$ cat src/rtl/reg_arith_arbiter.sv
// Round-robin arbiter sharing one register-arithmetic unit
// between the fetch-side PC updater and the execute-side updater.
module reg_arith_arbiter (
    input  logic       clk,
    input  logic       rst_n,
    input  logic [1:0] req_valid,
    output logic [1:0] req_ready,
    input  logic [1:0] req_op0,
    input  logic [7:0] req_x0,
    input  logic [2:0] req_v0,
    input  logic [1:0] req_op1,
    input  logic [7:0] req_x1,
    input  logic [2:0] req_v1,
    output logic [7:0] au_x,
    output logic [2:0] au_v,
    output logic       au_incr,
    output logic       au_decr,
    output logic       au_jizr,
    output logic       au_jnzr,
    input  logic [7:0] au_res,
    output logic [1:0] rsp_valid,
    output logic [7:0] rsp_data,
    input  logic [1:0] rsp_ready,
    output logic       busy
);

    typedef enum logic [1:0] {
        IDLE,
        EXEC,
        RESP
    } state_t;

    typedef struct packed {
        logic [1:0] op;
        logic [7:0] x;
        logic [2:0] v;
    } req_t;

    state_t     state;
    state_t     state_nxt;
    logic       rr_ptr;
    logic       win;
    req_t       cur;
    req_t       sel;
    logic [1:0] grant;
    logic [7:0] data_q;

    always_comb begin
        grant = 2'b00;
        unique case (req_valid)
            2'b01:   grant = 2'b01;
            2'b10:   grant = 2'b10;
            2'b11:   grant = rr_ptr ? 2'b10 : 2'b01;
            default: grant = 2'b00;
        endcase
    end

    always_comb begin
        sel = grant[1] ? {req_op1, req_x1, req_v1}
                       : {req_op0, req_x0, req_v0};
    end

    always_comb begin
        state_nxt = state;
        req_ready = 2'b00;
        rsp_valid = 2'b00;
        au_x      = 8'h00;
        au_v      = 3'h0;
        au_incr   = 1'b0;
        au_decr   = 1'b0;
        au_jizr   = 1'b0;
        au_jnzr   = 1'b0;
        busy      = (state != IDLE);
        unique case (state)
            IDLE: begin
                // grant is gated so reset holds req_ready low
                if (|req_valid) begin
                    req_ready = grant & {2{rst_n}};
                    state_nxt = EXEC;
                end
            end
            EXEC: begin
                au_x = cur.x;
                au_v = cur.v;
                unique case (cur.op)
                    2'b00: au_incr = 1'b1;
                    2'b01: au_decr = 1'b1;
                    2'b10: au_jizr = 1'b1;
                    2'b11: au_jnzr = 1'b1;
                    default: au_incr = 1'b0;
                endcase
                state_nxt = RESP;
            end
            RESP: begin
                rsp_valid[win] = 1'b1;
                if (rsp_ready[win]) begin
                    state_nxt = IDLE;
                end
            end
            default: state_nxt = IDLE;
        endcase
    end

    always_ff @(posedge clk or negedge rst_n) begin
        if (!rst_n) begin
            state  <= IDLE;
            rr_ptr <= 1'b0;
            win    <= 1'b0;
            cur    <= '0;
            data_q <= 8'h00;
        end else begin
            state <= state_nxt;
            if (state == IDLE && |req_valid) begin
                win    <= grant[1];
                rr_ptr <= ~grant[1];
                cur    <= sel;
            end
            if (state == EXEC) begin
                data_q <= au_res;
            end
        end
    end

    assign rsp_data = data_q;

endmodule
$ cat config.mk
export PLATFORM = asap7
export DESIGN_NAME = reg_arith_arbiter
export DESIGN_NICKNAME = d
export VERILOG_FILES = /design/src/rtl/reg_arith_arbiter.sv
export SDC_FILE = /design/constraint.sdc
export NUM_CORES = 1
export LEC_CHECK = 0
export ABC_CLOCK_PERIOD_IN_PS = 290
export CAP_MARGIN = 0
export CELL_PAD_IN_SITES_DETAIL_PLACEMENT = 1
export CELL_PAD_IN_SITES_GLOBAL_PLACEMENT = 2
export CORE_MARGIN = 1.5
export CORE_UTILIZATION = 41
export CORNER = BC
export DETAILED_ROUTE_END_ITERATION = 8
export DONT_BUFFER_PORTS = 1
export GPL_TIMING_DRIVEN = 1
export PLACE_DENSITY_LB_ADDON = 0.1
export SLEW_MARGIN = 0
export SYNTH_ARGS = -nofsm -noshare
export SYNTH_HDL_FRONTEND = slang
export SYNTH_SLANG_ARGS = --single-unit
$ cat constraint.sdc
# times in ps, capacitances in fF
create_clock -name clk -period 290 [get_ports clk]
set_input_delay 14.5 -clock clk [delete_from_list [all_inputs] [get_ports clk]]
set_output_delay 14.5 -clock clk [all_outputs]
set_load 3 [all_outputs]
Word-level counts from Yosys, hierarchy flattened
Cells that the tools add are included.
{ "word_totals": {"input_bits": 40, "word_cells": 51, "output_inout_bits": 28, "ff_bits": 25} }
{ "classes": {"n_eq_ne": 10, "n_lt_le_gt_ge": 2, "n_reduce_logical": 7, "bitwise_logic": 2, "n_mux": 23} }
{ "op_table": {"columns": ["operator", "n"], "rows": [
  ["13-bit 2-to-1 mux", 1],
  ["2-bit 2-to-1 mux", 6],
  ["2-bit case mux with 3 select lines", 2],
  ["1-bit 2-to-1 mux", 11],
  ["2-bit == test, second input constant", 5],
  ["8-bit 2-to-1 mux", 1],
  ["2-bit by 1-bit == test with 1-bit output, second input constant", 3],
  ["2-bit zero test", 2],
  ["3-bit 2-to-1 mux", 1],
  ["2-bit bitwise AND", 1],
  ["1-bit logical AND", 2],
  ["1-bit by 2-bit < comparator with 1-bit output, second input constant", 1],
  ["2-bit by 1-bit inequality test with 1-bit output, second input constant", 1],
  ["2-bit inequality test, second input constant", 1],
  ["2-bit AND reduction", 1],
  ["2-bit nonzero test", 1],
  ["2-bit OR reduction", 1],
  ["1-bit demux with 1-bit select", 1],
  ["1-bit >= comparator, second input constant", 1],
  ["1-bit inverter", 1]
]} }

Logic depth before layout (Yosys ltp)
{ "logic_depth": {"depth_word": 5, "mapped_depth": 5, "ltp_nobuf": 3} }

Worst setup path after synthesis
OpenSTA, ideal clock, no wires.
{ "synth_timing": {"path_kind": "register to output", "startpoint": "reg state[0]", "endpoint": "out au_v[0]", "arrival_ps": 146.4, "path_slack_ps": 129.1, "path_stages_with_launch": 5, "path_buffers": 1, "path_cell_list": "DFFASRHQNx1 -> INVx2 -> NAND2x1 -> BUFx3 -> NOR2x1"} }
{ "synth_via": {"elab_chain_len": 2} }
{ "synth_lines": {"columns": ["element", "line_no", "text"], "rows": [
  ["start: declaration", "39", "state_t state;"],
  ["start signal: assignment", "112", "state <= state_nxt;"],
  ["2-bit by 1-bit == test with 1-bit output", "74", "unique case (state)"],
  ["3-bit 2-to-1 mux", "74", null],
  ["end: declaration", "15", "output logic [2:0] au_v,"]
]} }
No other way between the ends.

Worst setup path in the final report
{ "layout_timing": {"startpoint": "reg state[1]", "endpoint": "out au_x[2]"} }
{ "layout_via": {"elab_chain_len": 2} }
{ "layout_lines": {"columns": ["element", "line_no", "text"], "rows": [
  ["2-bit by 1-bit == test with 1-bit output", "74", null],
  ["8-bit 2-to-1 mux", "74", null],
  ["end: declaration", "14", "output logic [7:0] au_x,"]
]} }
No other way between the ends.

==> results_dict.tcl <==
set metrics [dict create \
    arrival_ps 232 \
    async_reset_ff_share_pct 100 \
    dieArea_um2 94.9 \
    cts_buffers 3 \
    core_area_um2 43.4 \
    fin_area_um2 25.1 \
    max_cap_violations 0 \
    yosysSeqAreaShare_pct 50.9 \
    final_antenna_net_count 0 \
    yosys-top-cells-area "DFFASRHQNx1 51%, NOR2x1 11%, AO221x2 6.9%, AND3x1 6.6%, AO21x1 5.2%" \
    m2_length_um 161 \
    fin_tns_setup_ps 0 \
    avgSynthCellArea_um2 0.151 \
    cp_max_fo 19 \
    clockBufferDepth 2 \
    rsz0062_at_grt "false" \
    synth_common_cells "25 x DFFASRHQNx1, 24 x NOR2x1, 16 x INVx1" \
    hold_viol_final 0 \
    synth_top_area_share_pct 50.9 \
    cts_num_sinks 25 \
    wl_m3_um 229 \
    initial_core_util_pct 42.9 \
    h-tree-depth 1 \
    cts_resized 0 \
    yosysWarnings 1 \
    fp.dieW_um 9.74 \
    critPathMaxStageDelay_ps 80 \
    skew_ps 3.70 \
    setup_viol 0 \
    grt_pass1_wl_um 788 \
    hp-class "in2reg" \
    wl_m4_um 71 \
    p_per_area_nw_per_um2 29500 \
    cp_top_family "simple AND/OR/NAND/NOR gates" \
    path_cells "NAND2x1 > NOR2x1" \
    grt_pass1_vias 1518 \
    relSlewSlack_pct 56.5 \
    area_growth_pct 34.8 \
    end_kind "output pin" \
    status "completed" \
    io_pins 68 \
    cts_root_buffer "BUFx2" \
    cts_tree "built" \
    drtPass1Iterations 4 \
    tightest_slew_ps 139 \
    grt.total_usage_pct 6.36 \
    vias_per_cell 5.93 \
    hpwl_um 343 \
    cpMaxStageDelayCell "NAND2x1" \
    placed_area_um2 20.2 \
    period_share_pct 85.0 \
    grt-busiest-layer "M2" \
    cp.required_ps 276 \
    gp_congestion 0.515 \
    io_buffers 0 \
    row_count 24 \
    p_leak_nw 10.4 \
    fin_nets 247 \
    m3_usage_pct 12.3 \
    wl_per_cell_um 1.97 \
    synth_seq_cells 25 \
    max_freq_mhz 4050 \
    worstSetupPathType "reg2out" \
    ys_dominant_reg_cell "DFFASRHQNx1" \
    maxSlewViolCount 0 \
    syn_area_um2 18.6 \
    synth_cell_types 19 \
    syn-instance-count 123 \
    clk_pin_slew_ps 32 \
    ir_drop_mv 4.12 \
    grt_overflow_total 0 \
    synth.most_common_cell "DFFASRHQNx1" \
    drt-total-wl_um 500 \
    grt_start_max_net_pins 26 \
    min_period_ps 247 \
    cp.buffers_inverters 0 \
    vias 1507 \
    synth_area_leader_cell "DFFASRHQNx1" \
    insertion_delay_ps 37 \
    nFillCells 340 \
    grt_util_m2_pct 12.3 \
    startpoint_type "register" \
    drc 0 \
    fp.dieH_um 9.74 \
    drt-initial-drc-count 38 \
    drive_gt1_share_pct 40.8 \
    gr-usage-m4_pct 3.60 \
    num_antenna_cells 0 \
]
## cell type report
type / count / area, um2 / area share [%]
tie: 25 / 1.09 / 4.35
clock buffer: 4 / 0.452 / 1.80
timing repair buffer: 61 / 4.45 / 17.7
tap: 48 / 1.40 / 5.57
multi-input combinational: 73 / 7.44 / 29.6
inverter: 18 / 0.816 / 3.25
sequential: 25 / 9.48 / 37.7
## kinds of logic (layout without fill, tap and decap cells)
family                 count (synthesis)  count (layout)  synth area share (%)
AND/OR/NAND/NOR                       45              45                  21.4
AO/OA/AOI/OAI                         28              28                  18.5
flip-flops                            25              25                  50.9
buffers and inverters                 24              83                  9.00
other                                  1              25                 0.235
## timing repair
item | CTS | global route
setup buffers | 0 | 0
hold buffers | 60 | 1
endpoints found under the hold margin | 47 | 1
## routing by layer
layer | vias to the layer above | share of wire, %
M1 | 555 | -
M2 | 776 | 32
M3 | 133 | 46
M4 | 43 | 14
M5 | 0 | 7.6
M6 | 0 | 0
M7 | - | 0
## placed cells by master (no fill, tap or decap)
cell type / count
BUFx2: 64
DFFASRHQNx1: 25
TIEHIx1: 25
NOR2x1: 24
INVx1: 16
AND3x1: 14
AO21x1: 11
AO221x2: 8
AO221x1: 5
AND2x2: 4
OA211x2: 3
INVx2: 2
NAND2x1: 1
AND2x4: 1
OR2x2: 1
OAI21x1: 1
BUFx12: 1
## path summary, 6_finish.rpt
check / to / from / slack (ps) / depth (start not counted)
worst max-delay path: au_x[2] / state[1]$_DFFE_PN0P_ / 43 / 2
worst min-delay path: cur[1]$_DFFE_PN0P_ / req_v1[1] / 0.9 / 3
worst max register to register: cur[11]$_DFFE_PN0P_ / state[1]$_DFFE_PN0P_ / 87 / 4
worst min register to register: rr_ptr$_DFFE_PN0P_ / rr_ptr$_DFFE_PN0P_ / 53 / 2
max in group asynchronous: rsp_data[1]$_DFFE_PN0P_ / rst_n / 262 / 3
min in group asynchronous: cur[6]$_DFFE_PN0P_ / rst_n / 8 / 3
## worst reg2reg max path, stage by stage, from the launching register on
cell	delay, ps
DFFASRHQNx1	75
OA211x2	70
NOR2x1	14
AO221x2	18
BUFx2	13
## sequential cells by signal (all words and copies together), names as in the netlist
signal / cells
cur: 13
rr_ptr: 1
rsp_data: 8
state: 2
win: 1
## per-stage QoR
stage	instances	utilization [%]	hold slack, ps	power (mW)	worst slack [ps]
6_report	254	57.9	0.878	0.741	43.4
3_5_place_dp	189	46.6	-1.73	0.595	88.1
4_1_cts	253	57.7	0.144	0.742	42.5
2_1_floorplan	147	-	-2.40	0.592	129
5_1_grt	254	57.9	0.0102	0.767	33.0
3_3_place_gp	189	46.6	-1.68	0.590	92.7
## where the power goes
group / switching (mW) / leakage (nW) / internal [mW]
clock network: 0.0401 / 0.359 / 0.0376
logic: 0.206 / 7.22 / 0.179
registers: 0.0563 / 2.86 / 0.222
total: 0.302 / 10.4 / 0.439
No activity file was read; power rests on OpenSTA's default activity.
